This run uses the IHP SG13G2 PDK with a modified .lib file. The gates' delay, capacitance and power values were changed, so the results differ from those of the original IHP SG13G2. The other PDK files (.lef, .gds, wire RC) are unchanged.

### src/rtl/variable_length_unpacker_if.sv
// Handshake and status bundle between the stream reader/decoder side and the unpacker.
interface variable_length_unpacker_if #(
   parameter int unsigned WIDTH_IN     = 8,
   parameter int unsigned WIDTH_OUT    = 8,
   parameter int unsigned BUFFER_WIDTH = 16,
   parameter int unsigned COUNT_WIDTH  = 32
);
   localparam int unsigned PopW  = $clog2(WIDTH_OUT) + 1;
   localparam int unsigned SizeW = $clog2(BUFFER_WIDTH) + 1;

   logic                   flush;
   logic                   push;
   logic [WIDTH_IN-1:0]    d;
   logic                   ready;
   logic [PopW-1:0]        pop;
   logic [WIDTH_OUT-1:0]   q;
   logic [PopW-1:0]        q_avail;
   logic [SizeW-1:0]       size;
   logic                   overflow;
   logic                   underflow;
   logic [COUNT_WIDTH-1:0] consumed;

   modport master (
      output flush, push, d, pop,
      input  ready, q, q_avail, size, overflow, underflow, consumed
   );

   modport slave (
      input  flush, push, d, pop,
      output ready, q, q_avail, size, overflow, underflow, consumed
   );
endinterface

### src/rtl/variable_length_unpacker.sv
// Variable-length bit unpacker: fixed-width words in, 0..WIDTH_OUT bits consumed per cycle.
// Pop is applied before push each cycle; flush overrides both.
module variable_length_unpacker #(
   parameter int unsigned WIDTH_IN     = 8,
   parameter int unsigned WIDTH_OUT    = 8,
   parameter int unsigned BUFFER_WIDTH = 16,
   parameter int unsigned MSB_FIRST    = 0,
   parameter int unsigned COUNT_WIDTH  = 32
) (
   input logic                   clk_i,
   input logic                   rst_ni,
   variable_length_unpacker_if.slave bus
);
   localparam int unsigned PopW  = $clog2(WIDTH_OUT) + 1;
   localparam int unsigned SizeW = $clog2(BUFFER_WIDTH) + 1;

   logic [BUFFER_WIDTH-1:0] buf_q, buf_d;
   logic [SizeW-1:0]        size_q, size_d;
   logic                    ovf_q, ovf_d;
   logic                    unf_q, unf_d;
   logic [COUNT_WIDTH-1:0]  cnt_q, cnt_d;
   logic                    ready_c;
   logic [SizeW-1:0]        pop_ext;

   assign ready_c = (size_q <= SizeW'(BUFFER_WIDTH - WIDTH_IN));
   assign pop_ext = SizeW'(bus.pop);

   // Next state: pop at the head, then append at the post-pop tail.
   always_comb begin
      buf_d  = buf_q;
      size_d = size_q;
      ovf_d  = ovf_q;
      unf_d  = unf_q;
      cnt_d  = cnt_q;
      if (bus.flush) begin
         buf_d  = '0;
         size_d = '0;
         ovf_d  = 1'b0;
         unf_d  = 1'b0;
         cnt_d  = '0;
      end else begin
         if (pop_ext <= size_q) begin
            if (MSB_FIRST != 0) buf_d = buf_q << pop_ext;
            else                buf_d = buf_q >> pop_ext;
            size_d = size_q - pop_ext;
            cnt_d  = cnt_q + COUNT_WIDTH'(bus.pop);
         end else begin
            unf_d = 1'b1;
         end
         if (bus.push && ready_c) begin
            if (MSB_FIRST != 0)
               buf_d = buf_d | ((BUFFER_WIDTH'(bus.d) << (BUFFER_WIDTH - WIDTH_IN)) >> size_d);
            else
               buf_d = buf_d | (BUFFER_WIDTH'(bus.d) << size_d);
            size_d = size_d + SizeW'(WIDTH_IN);
         end else if (bus.push) begin
            ovf_d = 1'b1;
         end
      end
   end

   always_ff @(posedge clk_i or negedge rst_ni) begin
      if (!rst_ni) begin
         buf_q  <= '0;
         size_q <= '0;
         ovf_q  <= 1'b0;
         unf_q  <= 1'b0;
         cnt_q  <= '0;
      end else begin
         buf_q  <= buf_d;
         size_q <= size_d;
         ovf_q  <= ovf_d;
         unf_q  <= unf_d;
         cnt_q  <= cnt_d;
      end
   end

   // Peek decodes straight from the buffer; bits past size are already zero.
   assign bus.q         = (MSB_FIRST != 0) ? buf_q[BUFFER_WIDTH-1 -: WIDTH_OUT]
                                           : buf_q[WIDTH_OUT-1:0];
   assign bus.q_avail   = (size_q >= SizeW'(WIDTH_OUT)) ? PopW'(WIDTH_OUT) : PopW'(size_q);
   assign bus.ready     = ready_c;
   assign bus.size      = size_q;
   assign bus.overflow  = ovf_q;
   assign bus.underflow = unf_q;
   assign bus.consumed  = cnt_q;
endmodule

### src/flat_wrapper.sv
// flat-port wrapper written by rule: the top's interface ports become plain ports
module variable_length_unpacker_flat 
#(
   parameter int unsigned WIDTH_IN     = 8,
   parameter int unsigned WIDTH_OUT    = 8,
   parameter int unsigned BUFFER_WIDTH = 16,
   parameter int unsigned MSB_FIRST    = 0,
   parameter int unsigned COUNT_WIDTH  = 32
)
  (clk_i, rst_ni, bus_flush, bus_push, bus_d, bus_pop, bus_ready, bus_q, bus_q_avail, bus_size, bus_overflow, bus_underflow, bus_consumed);
  variable_length_unpacker_if #(.WIDTH_IN(WIDTH_IN), .WIDTH_OUT(WIDTH_OUT), .BUFFER_WIDTH(BUFFER_WIDTH), .COUNT_WIDTH(COUNT_WIDTH)) bus_i ();
  input logic clk_i;
  input logic rst_ni;
  input wire logic [$bits(bus_i.flush)-1:0] bus_flush;
  input wire logic [$bits(bus_i.push)-1:0] bus_push;
  input wire logic [$bits(bus_i.d)-1:0] bus_d;
  input wire logic [$bits(bus_i.pop)-1:0] bus_pop;
  output wire logic [$bits(bus_i.ready)-1:0] bus_ready;
  output wire logic [$bits(bus_i.q)-1:0] bus_q;
  output wire logic [$bits(bus_i.q_avail)-1:0] bus_q_avail;
  output wire logic [$bits(bus_i.size)-1:0] bus_size;
  output wire logic [$bits(bus_i.overflow)-1:0] bus_overflow;
  output wire logic [$bits(bus_i.underflow)-1:0] bus_underflow;
  output wire logic [$bits(bus_i.consumed)-1:0] bus_consumed;
  assign bus_i.flush = bus_flush;
  assign bus_i.push = bus_push;
  assign bus_i.d = bus_d;
  assign bus_i.pop = bus_pop;
  assign bus_ready = bus_i.ready;
  assign bus_q = bus_i.q;
  assign bus_q_avail = bus_i.q_avail;
  assign bus_size = bus_i.size;
  assign bus_overflow = bus_i.overflow;
  assign bus_underflow = bus_i.underflow;
  assign bus_consumed = bus_i.consumed;
  variable_length_unpacker #(.WIDTH_IN(WIDTH_IN), .WIDTH_OUT(WIDTH_OUT), .BUFFER_WIDTH(BUFFER_WIDTH), .MSB_FIRST(MSB_FIRST), .COUNT_WIDTH(COUNT_WIDTH)) u_core (.clk_i(clk_i), .rst_ni(rst_ni), .bus(bus_i));
endmodule
### config.mk
export PLATFORM = ihp-sg13g2
export DESIGN_NAME = variable_length_unpacker_flat
export DESIGN_NICKNAME = d
export VERILOG_FILES = /design/src/rtl/variable_length_unpacker_if.sv /design/src/rtl/variable_length_unpacker.sv /design/src/flat_wrapper.sv
export SDC_FILE = /design/constraint.sdc
export NUM_CORES = 1
export LEC_CHECK = 0
export ABC_CLOCK_PERIOD_IN_PS = 2600
export BUFFER_PORTS_ARGS = -buffer_cell sg13g2_buf_4
export CORE_UTILIZATION = 53
export CTS_CLUSTER_SIZE = 5
export DETAILED_ROUTE_END_ITERATION = 10
export HOLD_SLACK_MARGIN = 0.03
export LIB_FILES = /design/modified/sg13g2_stdcell_typ_1p20V_25C.lib
export PLACE_DENSITY = 0.85
export SLEW_MARGIN = 25
export SYNTH_ARGS = -nofsm -noshare
export SYNTH_HDL_FRONTEND = slang
export SYNTH_SLANG_ARGS = --single-unit
### constraint.sdc
create_clock -name clk_i -period 2.6 [get_ports clk_i]
set_input_delay 0.26 -clock clk_i [delete_from_list [all_inputs] [get_ports clk_i]]
set_output_delay 0.26 -clock clk_i [all_outputs]
set_load 0.01 [all_outputs]
### ihp-sg13g2_excerpts/config.mk
# Excerpt of ihp-sg13g2/config.mk
# A value set with ?= is a default, which the design's own settings replace.
export DONT_USE_CELLS += \
sg13g2_lgcp_1 \
sg13g2_sighold \
sg13g2_slgcp_1 \
sg13g2_dfrbp_2
export CORE_MARGIN ?= 17.5
export PLACE_DENSITY ?= 0.65
export MIN_ROUTING_LAYER    ?= Metal2
export MAX_ROUTING_LAYER    ?= Metal5
### ihp-sg13g2_excerpts/tech.lef
# Excerpt of ihp-sg13g2/lef/sg13g2_tech.lef
LAYER Metal1
  TYPE ROUTING ;
  DIRECTION HORIZONTAL ;
  PITCH 0.42 ;
  WIDTH 0.16 ;
END Metal1
LAYER Metal2
  TYPE ROUTING ;
  DIRECTION VERTICAL ;
  PITCH 0.48 ;
  WIDTH 0.20 ;
END Metal2
LAYER Metal3
  TYPE ROUTING ;
  DIRECTION HORIZONTAL ;
  PITCH 0.42 ;
  WIDTH 0.20 ;
END Metal3
LAYER Metal4
  TYPE ROUTING ;
  DIRECTION VERTICAL ;
  PITCH 0.48 ;
  WIDTH 0.20 ;
END Metal4
LAYER Metal5
  TYPE ROUTING ;
  DIRECTION HORIZONTAL ;
  PITCH 0.42 ;
  WIDTH 0.20 ;
END Metal5
# Excerpt of ihp-sg13g2/lef/sg13g2_stdcell.lef
SITE CoreSite
  CLASS CORE ;
  SIZE 0.48 BY 3.78 ;
END CoreSite
### ihp-sg13g2_excerpts/setRC.tcl
# Excerpt of ihp-sg13g2/setRC.tcl
# kohm/um and pF/um, for estimates until the routed wires are extracted.
set_layer_rc -layer Metal2 -resistance 2.53519E-03 -capacitance 1.69121E-04
set_layer_rc -layer Metal3 -resistance 1.54329E-03 -capacitance 1.82832E-04
set_layer_rc -layer Metal4 -resistance 6.31424E-04 -capacitance 1.66454E-04
set_layer_rc -layer Metal5 -resistance 6.84051E-04 -capacitance 8.57431E-05
set_wire_rc -signal -resistance 2.07259E-03 -capacitance 1.73072E-04
set_wire_rc -clock -resistance 2.48603E-03 -capacitance 1.44812E-04
### ihp-sg13g2_excerpts/modified/cells.lib
/* modified .lib: these are not the original PDK's values */
/* An excerpt, not the whole library; the values are the modified ones that the flow read. Cells:
   for some kinds of gate, the type with the most total area after synthesis of the first run. Some
   cells of the worst setup path after layout of the first run are included. Delay tables are given
   for some arcs of that path, cut to the rows and columns near its slews and loads. Of an arc's
   conditions, only those that set its delay on the path are kept. Further tables are examples, with
   their first few index points only. Other cells, attributes and tables are omitted. */
/* /design/modified/sg13g2_stdcell_typ_1p20V_25C.lib (modified) */
library (sg13g2_stdcell_typ_1p20V_25C) {
  delay_model : table_lookup;
  capacitive_load_unit (1,pf);
  leakage_power_unit : "1pW";
  time_unit : "1ns";
  voltage_unit : "1V";
  input_threshold_pct_fall : 50;
  input_threshold_pct_rise : 50;
  nom_voltage : 1.2;
  output_threshold_pct_fall : 50;
  output_threshold_pct_rise : 50;
  slew_lower_threshold_pct_fall : 20;
  slew_lower_threshold_pct_rise : 20;
  slew_upper_threshold_pct_fall : 80;
  slew_upper_threshold_pct_rise : 80;
  power_lut_template (POWER_7x7ds1) {
    variable_1 : input_transition_time;
    variable_2 : total_output_net_capacitance;
  }
  lu_table_template (TIMING_DELAY_7x7ds1) {
    variable_1 : input_net_transition;
    variable_2 : total_output_net_capacitance;
  }
  power_lut_template (passive_POWER_7x1ds1) {
    variable_1 : input_transition_time;
  }
  cell (sg13g2_a21o_1) {
    area : 12.7008;
    pin (X) {
      direction : "output";
      function : "((A1*A2)+B1)";
      timing () {
        related_pin : "B1";
        timing_sense : positive_unate;
        timing_type : combinational;
        when : "(A1 * !A2)";
        cell_rise (TIMING_DELAY_7x7ds1) {
          index_1 ("0.0966, 0.174");
          index_2 ("0.001, 0.0234");
          values ( \
            "0.110425, 0.196592", \
            "0.137414, 0.226545" \
          );
        }
      }
    }
    pin (A1) {
      direction : "input";
      capacitance : 0.00250017;
    }
    pin (A2) {
      direction : "input";
      capacitance : 0.00258275;
    }
    pin (B1) {
      direction : "input";
      capacitance : 0.0024211;
    }
  }
  cell (sg13g2_a21oi_1) {
    area : 9.072;
    cell_leakage_power : 93.8711;
    pin (Y) {
      direction : "output";
      function : "!((A1*A2)+B1)";
      timing () {
        related_pin : "A1";
        timing_sense : negative_unate;
        timing_type : combinational;
        cell_rise (TIMING_DELAY_7x7ds1) {
          index_1 ("0.174, 0.3294");
          index_2 ("0.001, 0.0234, 0.039");
          values ( \
            "0.110155, 0.302834, 0.419176", \
            "0.132386, 0.363955, 0.48793" \
          );
        }
      }
    }
    pin (A1) {
      direction : "input";
      capacitance : 0.00277281;
    }
    pin (A2) {
      direction : "input";
      capacitance : 0.00280553;
    }
    pin (B1) {
      direction : "input";
      capacitance : 0.00264803;
    }
  }
  cell (sg13g2_and2_1) {
    area : 9.072;
    cell_leakage_power : 205.039;
    pin (X) {
      direction : "output";
      function : "(A*B)";
      timing () {
        related_pin : "A";
        timing_sense : positive_unate;
        timing_type : combinational;
        cell_rise (TIMING_DELAY_7x7ds1) {
          index_1 ("0.0186, 0.0966");
          index_2 ("0.001, 0.0234, 0.039");
          values ( \
            "0.0967943, 0.19722, 0.261026", \
            "0.143791, 0.245638, 0.309333" \
          );
        }
      }
    }
    pin (A) {
      direction : "input";
      capacitance : 0.00231373;
    }
    pin (B) {
      direction : "input";
      capacitance : 0.00230787;
    }
  }
  cell (sg13g2_buf_1) {
    area : 7.2576;
    cell_leakage_power : 105.904;
    pin (X) {
      direction : "output";
      function : "A";
      timing () {
        related_pin : "A";
        timing_sense : positive_unate;
        timing_type : combinational;
        cell_rise (TIMING_DELAY_7x7ds1) {
          index_1 ("0.0186, 0.0966, 0.174");
          index_2 ("0.001, 0.0234");
          values ( \
            "0.0710723, 0.1649", \
            "0.118653, 0.213396", \
            "0.148417, 0.244214" \
          );
        }
      }
    }
    pin (A) {
      direction : "input";
      capacitance : 0.00208232;
    }
  }
  cell (sg13g2_dfrbpq_1) {
    area : 48.9888;
    cell_leakage_power : 520.726;
    pin (Q) {
      direction : "output";
      function : "IQ";
    }
    pin (CLK) {
      direction : "input";
      capacitance : 0.00227114;
      internal_power () {
        rise_power (passive_POWER_7x1ds1) {
          index_1 ("0.0186, 0.0966");
          values ( \
            "0.013698, 0.013219" \
          );
        }
      }
    }
    pin (D) {
      direction : "input";
      capacitance : 0.00116409;
    }
    pin (RESET_B) {
      direction : "input";
      capacitance : 0.00417106;
    }
    ff (IQ,IQN) {
      clear : "RESET_B'";
      clocked_on : "CLK";
      next_state : "D";
    }
  }
  cell (sg13g2_dfrbpq_2) {
    area : 50.8032;
    pin (Q) {
      direction : "output";
      function : "IQ";
      timing () {
        related_pin : "CLK";
        timing_sense : non_unate;
        timing_type : rising_edge;
        cell_fall (TIMING_DELAY_7x7ds1) {
          index_1 ("0.0186, 0.0966");
          index_2 ("0.001, 0.0468, 0.078");
          values ( \
            "0.263538, 0.362087, 0.41748", \
            "0.322909, 0.421345, 0.476798" \
          );
        }
      }
    }
    pin (CLK) {
      direction : "input";
      capacitance : 0.00227883;
    }
    pin (D) {
      direction : "input";
      capacitance : 0.00116709;
    }
    pin (RESET_B) {
      direction : "input";
      capacitance : 0.00420719;
    }
    ff (IQ,IQN) {
      clear : "RESET_B'";
      clocked_on : "CLK";
      next_state : "D";
    }
  }
  cell (sg13g2_inv_1) {
    area : 5.4432;
    cell_leakage_power : 57.9629;
    pin (Y) {
      direction : "output";
      function : "!(A)";
      timing () {
        related_pin : "A";
        timing_sense : negative_unate;
        timing_type : combinational;
        cell_rise (TIMING_DELAY_7x7ds1) {
          index_1 ("0.0186, 0.0966");
          index_2 ("0.001, 0.0234");
          values ( \
            "0.0257059, 0.106121", \
            "0.0497917, 0.159224" \
          );
        }
      }
    }
    pin (A) {
      direction : "input";
      capacitance : 0.00272408;
    }
  }
  cell (sg13g2_mux2_1) {
    area : 18.144;
    cell_leakage_power : 295.607;
    pin (X) {
      direction : "output";
      function : "(!S*A0)+(S*A1)";
      timing () {
        related_pin : "A0";
        timing_sense : positive_unate;
        timing_type : combinational;
        cell_rise (TIMING_DELAY_7x7ds1) {
          index_1 ("0.0186, 0.0966");
          index_2 ("0.001, 0.0234, 0.039");
          values ( \
            "0.0964255, 0.182619, 0.236797", \
            "0.13977, 0.226369, 0.280665" \
          );
        }
      }
      internal_power () {
        related_pin : "S";
        rise_power (POWER_7x7ds1) {
          index_1 ("0.0186, 0.0966, 0.174");
          index_2 ("0.001, 0.0234");
          values ( \
            "0.0151582, 0.0157938", \
            "0.0150057, 0.015609", \
            "0.0149536, 0.0154387" \
          );
        }
      }
    }
    pin (A0) {
      direction : "input";
      capacitance : 0.00283616;
    }
    pin (A1) {
      direction : "input";
      capacitance : 0.0029423;
    }
    pin (S) {
      direction : "input";
      capacitance : 0.00515132;
    }
  }
  cell (sg13g2_nand2_1) {
    area : 7.2576;
    cell_leakage_power : 115.369;
    pin (Y) {
      direction : "output";
      function : "!(A*B)";
    }
    pin (A) {
      direction : "input";
      capacitance : 0.00300137;
    }
    pin (B) {
      direction : "input";
      capacitance : 0.00309724;
    }
  }
  cell (sg13g2_nand3_1) {
    area : 9.072;
    pin (Y) {
      direction : "output";
      function : "!(A*B*C)";
      timing () {
        related_pin : "B";
        timing_sense : negative_unate;
        timing_type : combinational;
        cell_fall (TIMING_DELAY_7x7ds1) {
          index_1 ("0.0966, 0.174, 0.3294, 0.6408");
          index_2 ("0.001, 0.0234, 0.039");
          values ( \
            "0.132433, 0.372519, 0.528613", \
            "0.16105, 0.4252, 0.584021", \
            "0.199635, 0.51524, 0.686392", \
            "0.253102, 0.660801, 0.85939" \
          );
        }
      }
    }
    pin (A) {
      direction : "input";
      capacitance : 0.00299496;
    }
    pin (B) {
      direction : "input";
      capacitance : 0.00312987;
    }
    pin (C) {
      direction : "input";
      capacitance : 0.00309834;
    }
  }
  cell (sg13g2_nand4_1) {
    area : 10.8864;
    pin (Y) {
      direction : "output";
      function : "!(A*B*C*D)";
      timing () {
        related_pin : "C";
        timing_sense : negative_unate;
        timing_type : combinational;
        cell_fall (TIMING_DELAY_7x7ds1) {
          index_1 ("0.0966, 0.174, 0.3294");
          index_2 ("0.001, 0.0234, 0.039");
          values ( \
            "0.175083, 0.47946, 0.684743", \
            "0.205014, 0.522994, 0.729436", \
            "0.249226, 0.601185, 0.814219" \
          );
        }
      }
    }
    pin (A) {
      direction : "input";
      capacitance : 0.00298587;
    }
    pin (B) {
      direction : "input";
      capacitance : 0.00313075;
    }
    pin (C) {
      direction : "input";
      capacitance : 0.00315023;
    }
    pin (D) {
      direction : "input";
      capacitance : 0.00311931;
    }
  }
  cell (sg13g2_nor2_1) {
    area : 7.2576;
    cell_leakage_power : 85.4112;
    pin (Y) {
      direction : "output";
      function : "!(A+B)";
      timing () {
        related_pin : "A";
        timing_sense : negative_unate;
        timing_type : combinational;
        cell_rise (TIMING_DELAY_7x7ds1) {
          index_1 ("0.0186, 0.0966");
          index_2 ("0.001, 0.0234, 0.039");
          values ( \
            "0.0532738, 0.219605, 0.333624", \
            "0.0833255, 0.259131, 0.373534" \
          );
        }
      }
      internal_power () {
        related_pin : "B";
        rise_power (POWER_7x7ds1) {
          index_1 ("0.0186, 0.0966");
          index_2 ("0.001, 0.0234");
          values ( \
            "0.00272673, 0.00323673", \
            "0.0026249, 0.00292754" \
          );
        }
      }
    }
    pin (A) {
      direction : "input";
      capacitance : 0.00249336;
    }
    pin (B) {
      direction : "input";
      capacitance : 0.00239363;
    }
  }
  cell (sg13g2_o21ai_1) {
    area : 9.072;
    cell_leakage_power : 129.173;
    pin (Y) {
      direction : "output";
      function : "!((A1+A2)*B1)";
      timing () {
        related_pin : "A1";
        timing_sense : negative_unate;
        timing_type : combinational;
        cell_rise (TIMING_DELAY_7x7ds1) {
          index_1 ("0.0186, 0.0966");
          index_2 ("0.001, 0.0234");
          values ( \
            "0.112962, 0.37793", \
            "0.161139, 0.432694" \
          );
        }
      }
    }
    pin (A1) {
      direction : "input";
      capacitance : 0.00407958;
    }
    pin (A2) {
      direction : "input";
      capacitance : 0.00404213;
    }
    pin (B1) {
      direction : "input";
      capacitance : 0.00388365;
    }
  }
  cell (sg13g2_or2_1) {
    area : 9.072;
    cell_leakage_power : 90.767;
    pin (X) {
      direction : "output";
      function : "(A+B)";
    }
    pin (A) {
      direction : "input";
      capacitance : 0.001975;
    }
    pin (B) {
      direction : "input";
      capacitance : 0.0018377;
    }
  }
  cell (sg13g2_or4_1) {
    area : 14.5152;
    pin (X) {
      direction : "output";
      function : "(A+B+C+D)";
      timing () {
        related_pin : "D";
        timing_sense : positive_unate;
        timing_type : combinational;
        cell_rise (TIMING_DELAY_7x7ds1) {
          index_1 ("0.0966, 0.174, 0.3294");
          index_2 ("0.001, 0.0234, 0.039, 0.0648");
          values ( \
            "0.195709, 0.3351, 0.425441, 0.573711", \
            "0.244115, 0.386434, 0.476566, 0.624823", \
            "0.312288, 0.461405, 0.55145, 0.698931" \
          );
        }
      }
    }
    pin (A) {
      direction : "input";
      capacitance : 0.00207028;
    }
    pin (B) {
      direction : "input";
      capacitance : 0.00199772;
    }
    pin (C) {
      direction : "input";
      capacitance : 0.00197151;
    }
    pin (D) {
      direction : "input";
      capacitance : 0.00190583;
    }
  }
  cell (sg13g2_xnor2_1) {
    area : 14.5152;
    cell_leakage_power : 294.098;
    pin (Y) {
      direction : "output";
      function : "!(A^B)";
      timing () {
        related_pin : "A";
        timing_sense : non_unate;
        timing_type : combinational;
        cell_rise (TIMING_DELAY_7x7ds1) {
          index_1 ("0.0186, 0.0966, 0.174");
          index_2 ("0.001, 0.0234, 0.039");
          values ( \
            "0.069627, 0.238611, 0.353724", \
            "0.10488, 0.279786, 0.395365", \
            "0.12678, 0.31535, 0.431927" \
          );
        }
      }
    }
    pin (A) {
      direction : "input";
      capacitance : 0.00489096;
    }
    pin (B) {
      direction : "input";
      capacitance : 0.00442683;
    }
  }
}
(results with the modified .lib)
=== Cells and area after synthesis of the first run, for the excerpt's cell types ===
{| class="wikitable"
|+ Instances and area
! library cell !! number !! area (um^2)
|-
| dfrbpq_1 || 55 || 2694.4
|-
| mux2_1 || 33 || 598.8
|-
| nor2_1 || 74 || 537.1
|-
| buf_1 || 47 || 341.1
|-
| a21oi_1 || 37 || 335.7
|-
| nand2_1 || 45 || 326.6
|-
| xnor2_1 || 20 || 290.3
|-
| a21o_1 || 17 || 215.9
|-
| o21ai_1 || 23 || 208.7
|-
| nand4_1 || 16 || 174.2
|-
| inv_1 || 29 || 157.9
|-
| and2_1 || 15 || 136.1
|-
| nand3_1 || 15 || 136.1
|-
| or2_1 || 4 || 36.3
|-
| or4_1 || 1 || 14.5
|-
| types not in the excerpt (17) || 103 || 1530.9
|-
| total || 534 || 7734.3
|}

=== Slew, load and delay along the final worst setup path of the first run ===
Extracted parasitics: loads include the wires, and delays are computed at the effective capacitance, not at the whole load.

* Kind: register to register
* Launch clock arrival: 0.3468 ns

{| class="wikitable"
|+ Arcs
! library cell !! pins !! edge in and out !! input wire delay (ns) !! input slew (ns) !! output load (pF) !! cell delay (ns) !! arrival at the output (ns)
|-
| dfrbpq_2 || CLK to Q || rise to fall || 0.0000 || 0.0684 || 0.0163 || 0.3342 || 0.6810
|-
| nand2b_2 || A_N to Y || fall to fall || 0.0004 || 0.0598 || 0.0094 || 0.2060 || 0.8873
|-
| a221oi_1 || B2 to Y || fall to rise || 0.0001 || 0.0733 || 0.0075 || 0.2361 || 1.1236
|-
| or4_1 || D to X || rise to rise || 0.0001 || 0.2024 || 0.0260 || 0.4149 || 1.5386
|-
| nand3_1 || B to Y || rise to fall || 0.0008 || 0.2358 || 0.0080 || 0.2657 || 1.8051
|-
| buf_2 || A to X || fall to fall || 0.0001 || 0.1957 || 0.0122 || 0.2029 || 2.0081
|-
| nand2_2 || A to Y || fall to rise || 0.0001 || 0.0532 || 0.0211 || 0.1043 || 2.1125
|-
| buf_1 || A to X || rise to rise || 0.0001 || 0.1076 || 0.0225 || 0.2140 || 2.3266
|-
| nand4_1 || C to Y || rise to fall || 0.0001 || 0.1420 || 0.0076 || 0.2848 || 2.6115
|-
| a21oi_1 || A1 to Y || fall to rise || 0.0001 || 0.2058 || 0.0056 || 0.1554 || 2.7671
|-
| a21o_1 || B1 to X || rise to rise || 0.0001 || 0.1182 || 0.0052 || 0.1344 || 2.9016
|}

* Data arrival time: 2.9016 ns
* Data required time: 2.7640 ns
* Path slack: -0.1376 ns

(results with the modified .lib)
==> results of run 1 <==
## registers in the layout, indices dropped and copies added, names as in the netlist
register and count:
u_core.bus.underflow 1, u_core.bus.overflow 1, u_core.bus.size 5, u_core.buf_q 16
u_core.bus.consumed 32
## kinds of logic after synthesis
family | Yosys count
AND/OR/NAND/NOR | 205
AO/OA/AOI/OAI | 106
buffers and inverters | 90
flip-flops | 55
multiplexers | 43
XOR/XNOR | 35
## per-stage QoR
step                utilization [%]  cell area [um^2]  TNS, ns
floorplan                         -              7750   -0.395
global placement               63.4              8950   -0.495
detailed placement             63.4              8950    -2.01
CTS                            66.2              9350    -1.12
global route                   67.2              9490   -10.02
finish                         67.2              9490    -2.19
## critical path: cells and delay by family, from the launching register on
kind                   cells  cell delay [ns]
AO/OA/AOI/OAI              3             0.53
buffers and inverters      2             0.41
flip-flops                 1             0.33
AND/OR/NAND/NOR            5             1.27
## cells in the mapped netlist (4+ instances only)
master / n
xor2_1: 15
xnor2_1: 20
o21ai_1: 23
nand3b_1: 4
nor2_1: 74
a221oi_1: 16
nand3_1: 15
inv_1: 29
nor2b_1: 4
dfrbpq_1: 55
mux4_1: 10
and2_1: 15
a21o_1: 17
buf_1: 47
a21oi_1: 37
buf_2: 8
nand4_1: 16
a22oi_1: 13
mux2_1: 33
nand2_1: 45
nor3_1: 13
and3_1: 5
or2_1: 4
## per-layer routing
| metal | wire length, um | GRT usage (%) | up-vias |
|---|---|---|---|
| Metal5 | 22 | 0 | - |
| Metal4 | 1300 | 0.301 | 4 |
| Metal3 | 7340 | 14.3 | 263 |
| Metal2 | 9410 | 27.5 | 2029 |
| Metal1 | - | - | 2169 |
## worst paths after layout
path / startpoint / to / slack, ns / cells past startpoint
setup / recovery: u_core.bus.size[0] / u_core.buf_q[14] / -0.14 / 10
hold / removal: bus_flush / u_core.bus.consumed[5] / 0.11 / 2
setup reg to reg: u_core.bus.size[0] / u_core.buf_q[14] / -0.14 / 10
hold reg to reg: u_core.bus.overflow / u_core.bus.overflow / 0.48 / 2
max in group asynchronous: rst_ni / u_core.buf_q[10] / 1.61 / 3
min in group asynchronous: rst_ni / u_core.bus.consumed[16] / 0.21 / 1
## area by class of cell
type | instances | area [um^2] | area share, %
Clock buffer | 16 | 183 | 1.93
Inverter | 30 | 165 | 1.74
Multi-Input combinational cell | 389 | 4420 | 46.5
Sequential cell | 55 | 2700 | 28.4
Timing Repair Buffer | 189 | 2030 | 21.4
## power by group through the flow
stage          Clock [uW]  Sequential (uW)  Combinational, uW
2_1_floorplan           0             1600                604
3_3_place_gp            0             1610                820
3_5_place_dp            0             1620                844
4_1_cts               323             1590                878
5_1_grt               358             1590                998
6_report              318             1590                930
## what timing repair did
item | CTS | global route
pin swaps | 29 | 21
resized for setup | 19 | 17
setup buffers | 20 | 8
gates cloned | 0 | 0
endpoints found under the setup margin | 27 | 44
hold buffers | 0 | 0
==> impl_metrics.toml, run 1 <==
[yosys]
syn-num-nets = 550
ys_seq_area_share_pct = 34.8
synthSimpleGateAreaFrac_pct = 22.6
synthXorXnorAreaFrac_pct = 6.57
synth_area_leaders = "dfrbpq_1 (35%), mux2_1 (7.7%), nor2_1 (6.9%)"
synth_comb_area_leader = "simple AND/OR/NAND/NOR gates"
avgSynthCellArea_um2 = 14.5
synth_top_cell_by_area = "dfrbpq_1"
synth_top_area_share_pct = 34.8
synth_mux_area_share_pct = 12.7
yosys.cell_types.count = 32
synth_compound_area_share_pct = 14.7
syn_inst = 534
synth_area_um2 = 7730
synthFlopType = "dfrbpq_1"
synth_seq_cells = 55
synth_warnings = 1

[clocking]
numCtsBuffers = 9
cts-root-buf = "buf_4"
clk_latency_ns = 0.35
cts_max_level = 3
cts.clk_slew.worst_paths_ns = 0.07
cts_buffer_depth = 2
clkSinkCount = 55
cts_tree = "built"

[placed_design]
pre_cts_ws_ns = -0.275
io_buffer_count = 67
gp_congestion = 0.542
dp.cells = 637
dp_hpwl_um = 13900

[cells_and_area]
nets = 690
drive_above_1_share_pct = 18.1
final_cells = 679
antennaDiodeCount = 0
mostFrequentLayoutCells = "buf_1 (100), buf_4 (77), nor2_1 (72)"
layout_commonest_cell = "buf_1"
fill_cells = 683
area_growth_pct = 22.7

[sta]
fmax_ghz = 0.365
skew_ns = 0.00978
rsz0062_at_grt = "true"
maxSlewViolCount = 0
setup_viol = 27
worst_pin_slew_ns = 0.364
hold_ws_ns = 0.108
worst_slack_ns = -0.138
period_needed_ns = 2.74
drv_fanout = 0
hold_viol = 0
slew_headroom_pct = 85.5
period_share_pct = 105

[worst_setup_path]
crit_path_start_kind = "register"
max_stage_delay_ns = 0.41
arrival_ns = 2.90
worstPathRequired_ns = 2.76
crit_path_end_kind = "register"
cp_max_fo = 4
cp_slowest_cell = "or4_1"
crit_chain = "nand2b_2 > a221oi_1 > or4_1 > nand3_1 > buf_2 > nand2_2 > buf_1 > nand4_1 > a21oi_1 > a21o_1"
path_class = "reg -> reg"

[route]
routed_wl_um = 18100
ant_nets = 0
vias = 4465
wl_per_cell_um = 26.6
firstDrtPassIters = 4
initialDrtViolationCount = 438
drc_errors = 0
routed_via_density = 6.58

[global_routing]
grt_pass1_wl_um = 28500
antenna_found_initial = 0
grt_pass1_vias = 4241
grt_overflow = 0
grt_max_degree = 9
groute.usage.overall_pct = 10.1

[run_status]
violations = "negative setup slack"
status = "finished with violations"

[pwr]
power_switching_share_pct = 22.1
p_leak_uw = 0.314
p_per_area_nw_per_um2 = 299
power_frac_seq_pct = 56.0
power.combinational.fraction_pct = 32.8
total_power_uw = 2840
clkPwrFrac_pct = 11.2
intPower_uw = 2210
vdd_drop_max_mv = 3.27
switchingPower_uw = 625

[floorplan]
core_area_um2 = 14100
ios = 68
fp-row-count = 31
fp.dieW_um = 156
tap_cells = 0
start_util_pct = 54.8
die_h_um = 156
die_area_um2 = 24300

[worst_hold_path]
hp-class = "in -> reg"

[flow_run]
cap_violations = 0
(Power assumes the default switching activity.)
==> run 2, diff against run 1 <==
--- a/config.mk
+++ b/config.mk
@@ -7,12 +7,13 @@
 export LEC_CHECK = 0
 export ABC_CLOCK_PERIOD_IN_PS = 2600
 export BUFFER_PORTS_ARGS = -buffer_cell sg13g2_buf_4
-export CORE_UTILIZATION = 53
+export CORE_MARGIN = 20
+export CORE_UTILIZATION = 29
 export CTS_CLUSTER_SIZE = 5
 export DETAILED_ROUTE_END_ITERATION = 10
 export HOLD_SLACK_MARGIN = 0.03
 export LIB_FILES = /design/modified/sg13g2_stdcell_typ_1p20V_25C.lib
-export PLACE_DENSITY = 0.85
+export PLACE_DENSITY = 0.54
 export SLEW_MARGIN = 25
 export SYNTH_ARGS = -nofsm -noshare
 export SYNTH_HDL_FRONTEND = slang
(results with the modified .lib)
==> run 2 against run 1 <==
The flow still finishes with violations (negative setup slack); sequential share of layout area shrank 0.80 points; count of clock-buffer cells in the layout did not move; via count fell by 4.1%; power is 5.7% higher; sequential power about the same; maximum frequency grew 0.94%; clock power up 48%; global-route usage shrank 4.1 points; routed wire length increased by 3.7%; cell count rose by 3.1%.
==> impl_metrics.toml, run 2 (same netlist as run 1, synthesis figures left out) <==
[global_routing]
grt_max_degree = 9
grt_pass1_wl_um = 29300
antenna_found_initial = 0
grt_pass1_vias = 4339
grt_overflow = 0
groute.usage.overall_pct = 6.02

[pwr]
total_power_uw = 3000
vdd_drop_max_mv = 5.96
p_leak_uw = 0.866
p_per_area_nw_per_um2 = 307

[sta]
slew_headroom_pct = 85.1
skew_ns = 0.00597
worst_pin_slew_ns = 0.374
setup_viol = 17
hold_viol = 0
maxSlewViolCount = 0
worst_slack_ns = -0.112
drv_fanout = 0
period_share_pct = 104
fmax_ghz = 0.369
period_needed_ns = 2.71
rsz0062_at_grt = "true"

[cells_and_area]
antennaDiodeCount = 0
mostFrequentLayoutCells = "buf_1 (123), nor2_1 (72), buf_4 (67)"
largest_reg_flops = 32
drive_above_1_share_pct = 17.7
layout_commonest_cell = "buf_1"
nets = 711
area_growth_pct = 26.2

[placed_design]
gp_congestion = 0.518
io_buffer_count = 67
pre_cts_ws_ns = -0.212
dp_hpwl_um = 15300

[worst_hold_path]
hp-class = "in -> reg"
hold_depth = 3

[worst_setup_path]
cp_slowest_cell = "or3_1"
max_stage_delay_ns = 0.40
arrival_ns = 2.77
cp_num_cells = 10
crit_path_start_kind = "register"
worstPathRequired_ns = 2.65
r2r_cells = 10
cp_num_buf_inv = 2
crit_chain = "nor2b_1 > nor2_2 > or3_1 > a221oi_1 > buf_8 > nand4_1 > nor4_2 > buf_8 > nand3_1 > a21oi_1"
crit_path_end_kind = "register"
crit_top_cell = "buf_8"
cp_max_fo = 7
critPathTopFamily = "simple AND/OR/NAND/NOR gates"
path_class = "reg -> reg"

[floorplan]
fp-row-count = 42
die_area_um2 = 41300
core_area_um2 = 25800
tap_cells = 0
die_h_um = 203
start_util_pct = 29.9
ios = 68
fp.dieW_um = 203

[clocking]
clk_latency_ns = 0.27
cts-root-buf = "buf_8"
cts_tree = "built"
clkSinkCount = 55
numCtsBuffers = 9
cts_buffer_depth = 2
cts_max_level = 3
cts.clk_slew.worst_paths_ns = 0.04

[route]
routed_via_density = 6.12
dr.max_layer_used = "Metal4"
wl_metal2_um = 9870
dr_wl_metal4_um = 475
vias = 4282
wl_per_cell_um = 26.8
drc_errors = 0
firstDrtPassIters = 4
metal3WireLength_um = 8400
ant_nets = 0
initialDrtViolationCount = 198
routed_wl_um = 18700

[run_status]
status = "finished with violations"
violations = "negative setup slack"

[flow_run]
cap_violations = 0
run 2: cell count changes in the layout (fill, tap and decap cells not counted), moves of 3 or more:
cell | previous run | this run
buf_1 | 100 | 123
buf_2 | 20 | 17
nand2_1 | 42 | 38
buf_8 | 8 | 19
buf_4 | 77 | 67
nand2_2 | 3 | 7
run 2: per-stage QoR:
step / utilization [%] / hold WS (ns) / cells / cell area (um^2) / TNS, ns
2_1_floorplan: - / 0.413 / 534 / 7750 / -0.395
3_3_place_gp: 35.7 / 0.449 / 664 / 9210 / -0.856
3_5_place_dp: 35.7 / 0.449 / 664 / 9210 / -2.27
4_1_cts: 37.1 / 0.286 / 690 / 9590 / -0.338
5_1_grt: 37.8 / 0.305 / 700 / 9760 / -5.16
6_report: 37.8 / 0.294 / 700 / 9760 / -0.697
run 2: worst paths after layout:
kind                                            from                 endpoint  slack [ns]
worst max-delay path              u_core.bus.size[2]  u_core.bus.consumed[29]       -0.11
worst min-delay path                        bus_push       u_core.bus.size[3]        0.29
worst max register to register    u_core.bus.size[2]  u_core.bus.consumed[29]       -0.11
worst min register to register  u_core.bus.underflow     u_core.bus.underflow        0.46
max in group asynchronous                     rst_ni       u_core.bus.size[2]        1.54
min in group asynchronous                     rst_ni  u_core.bus.consumed[19]        0.52
run 2: power breakdown:
part           total, uW  internal (uW)  switching (uW)
Sequential          1590           1540            53.5
Combinational        933            535             398
Clock                472            272             199
run 2: worst min-delay path: stages:
cell and delay [ns]:
buf_4 0.09, nand2_1 0.06, a21oi_1 0.08
run 2: final cells by class:
type	instances	area [um^2]
clock buffers	16	265
fillers	1689	16100
inverters	30	165
multi-input cells	389	4430
flip-flops and latches	55	2700
repair buffers	210	2200
run 2: what timing repair did:
item | in CTS | in global routing
setup buffers | 11 | 10
gates resized for setup | 6 | 24
hold buffers | 0 | 0
endpoints found under the hold margin | 0 | 0
pin swaps | 17 | 23
setup endpoints to repair | 20 | 37
run 2: per-layer routing:
metal / vias up / GRT usage (%)
Metal2: 1966 / 14.9
Metal1: 2216 / -
Metal3: 100 / 9.73
Metal4: 0 / 0
Metal5: - / 0
==> run 3, diff against run 2 <==
--- a/config.mk
+++ b/config.mk
@@ -5,6 +5,7 @@
 export SDC_FILE = /design/constraint.sdc
 export NUM_CORES = 1
 export LEC_CHECK = 0
+export ABC_AREA = 1
 export ABC_CLOCK_PERIOD_IN_PS = 2600
 export BUFFER_PORTS_ARGS = -buffer_cell sg13g2_buf_4
 export CORE_MARGIN = 20
@@ -13,7 +14,7 @@
 export DETAILED_ROUTE_END_ITERATION = 10
 export HOLD_SLACK_MARGIN = 0.03
 export LIB_FILES = /design/modified/sg13g2_stdcell_typ_1p20V_25C.lib
-export PLACE_DENSITY = 0.54
+export PLACE_DENSITY = 0.55
 export SLEW_MARGIN = 25
 export SYNTH_ARGS = -nofsm -noshare
 export SYNTH_HDL_FRONTEND = slang
(results with the modified .lib)
==> run 3 against run 2 <==
The flow still finishes with violations (negative setup slack); synthesized area shrank 11%; combinational power up 110%; power up 39%; critical path type unchanged; design area decreased by 4.5%; highest routed layer unchanged; clock skew is essentially flat; largest cell class unchanged.
==> impl_metrics.toml, run 3 <==
[run_status]
status = "finished with violations"
violations = "negative setup slack"

[worst_setup_path]
arrival_ns = 3.20
critPathTopFamily = "simple AND/OR/NAND/NOR gates"
crit_chain = "xor2_1 > nor2b_2 > nor3_2 > nor4_2 > nand2_2 > nor4_2 > nand2_2 > nor4_2 > nand2_2 > nor4_2 > nand2_2 > nor4_2 > nand2_2 > buf_1 > nor3_2 > nor2_1 > nor3_2"
crit_path_end_kind = "register"
cp_slowest_cell = "dfrbpq_2"
max_stage_delay_ns = 0.32
worstPathRequired_ns = 2.66
cp_num_buf_inv = 1
cp_max_fo = 4
path_class = "reg -> reg"
crit_path_start_kind = "register"

[cells_and_area]
largest_reg_flops = 32
mostFrequentLayoutCells = "buf_1 (136), nor2_1 (104), inv_1 (75)"
antennaDiodeCount = 0
area_growth_pct = 35.1
nets = 741
layout_commonest_cell = "buf_1"
drive_above_1_share_pct = 24.9
final_cell_area_um2 = 9320

[yosys]
synth_area_um2 = 6890
synthFlopType = "dfrbpq_1"
yosys.cell_types.count = 27
synth_area_leaders = "dfrbpq_1 (39%), nor2_1 (13%), a21oi_1 (10%)"
synth_seq_cells = 55
ys_seq_area_share_pct = 39.1
avgSynthCellArea_um2 = 12.9
synth_top_area_share_pct = 39.1
synth_top_cell_by_area = "dfrbpq_1"
synth_warnings = 1
synth_commonest_cells = "nor2_1 (122), inv_1 (83), a21oi_1 (77), dfrbpq_1 (55), nor3_1 (35)"
syn-num-nets = 550
yosysMostFrequentCell = "nor2_1"
syn_inst = 534

[route]
ant_nets = 0
vias = 4125
firstDrtPassIters = 4
drc_errors = 0
wl_per_cell_um = 23.5
initialDrtViolationCount = 228
routed_wl_um = 17100
routed_via_density = 5.65

[floorplan]
core_area_um2 = 23200
tap_cells = 0
fp.dieW_um = 194
fp-row-count = 40
start_util_pct = 29.7
die_area_um2 = 37700
die_h_um = 194
ios = 68

[sta]
worst_pin_slew_ns = 0.342
drv_fanout = 0
hold_viol = 0
maxSlewViolCount = 0
setup_viol = 20
slew_headroom_pct = 86.3
hold_ws_ns = 0.240
skew_ns = 0.00587
period_share_pct = 121
fmax_ghz = 0.318
rsz0062_at_grt = "true"
worst_slack_ns = -0.541
setup_tns_ns = -4.82
period_needed_ns = 3.14

[clocking]
cts.clk_slew.worst_paths_ns = 0.05
cts-root-buf = "buf_8"
clkSinkCount = 55
cts_buffer_depth = 2
cts_tree = "built"
cts_max_level = 3
ctsHoldBuffers = 0
numCtsBuffers = 9
clk_latency_ns = 0.27

[global_routing]
groute.usage.overall_pct = 6.06
grt_max_degree = 9
grt_pass1_vias = 4204
grt_pass1_wl_um = 26400
grt_overflow = 0
antenna_found_initial = 0

[placed_design]
placed_cell_area_um2 = 8510
io_buffer_count = 67
dp_hpwl_um = 13600
gp_congestion = 0.520

[pwr]
vdd_drop_max_mv = 4.95
p_per_area_nw_per_um2 = 449
p_leak_uw = 0.740

[worst_hold_path]
hp-class = "in -> reg"

[flow_run]
cap_violations = 0
## run 3: cell count changes in the layout (fill, tap and decap cells not counted), sizes merged, moves of 16 or more
cell	change
nand4	-16
nor2	+49
a21oi	+41
nand2	-16
nor3	+25
mux2	-24
o21ai	-23
inv	+55
a21o	-16
## run 3: path summary, 6_finish.rpt
kind	startpoint	endpoint	slack, ns	cells past startpoint
hold reg to reg	u_core.bus.overflow	u_core.bus.overflow	0.45	2
max in group asynchronous	rst_ni	u_core.buf_q[11]	1.41	3
setup / recovery	u_core.bus.consumed[2]	u_core.bus.consumed[30]	-0.54	17
setup reg to reg	u_core.bus.consumed[2]	u_core.bus.consumed[30]	-0.54	17
hold / removal	bus_flush	u_core.bus.consumed[0]	0.24	2
min in group asynchronous	rst_ni	u_core.bus.consumed[11]	0.32	1
## run 3: metal layers
metal	GRT usage (%)	up-vias	wire length, um
Metal3	10.4	60	8030
Metal1	-	2196	-
Metal5	0	-	0
Metal4	0.0838	0	307
Metal2	14.2	1869	8800
## run 3: kinds of logic (layout without fill, tap and decap cells)
group,Yosys count,in the layout,synth area share (%)
buf+inv,121,317,11.3
compound gates,117,117,18.0
xor+xnor,10,10,2.11
flops,55,55,39.1
simple gates,222,222,27.2
mux,9,9,2.37
## run 3: layout make-up
type | instances | area (um^2)
Fill cell | 1546 | 13900
Multi-Input combinational cell | 358 | 3690
Sequential cell | 55 | 2700
Timing Repair Buffer | 216 | 2180
Inverter | 85 | 481
Clock buffer | 16 | 265
## run 3: what timing repair did
action,4_1_cts,5_1_grt
gates cloned,0,0
endpoints found under the hold margin,0,0
resized for setup,21,56
pin swaps,4,23
setup endpoints to repair,30,41
setup buffers,12,22
## run 3: where the power goes
part           switching, uW  internal [uW]
Sequential              66.4           1660
Combinational            988            983
Clock                    206            272
## run 3: stage by stage
step	instances	total power, uW	setup slack [ns]	utilization, %
2_1_floorplan	534	2700	-0.477	-
3_3_place_gp	686	3400	-0.447	36.6
3_5_place_dp	686	3410	-0.575	36.6
4_1_cts	714	3990	-0.443	38.6
5_1_grt	730	4420	-0.811	40.1
6_report	730	4180	-0.541	40.1
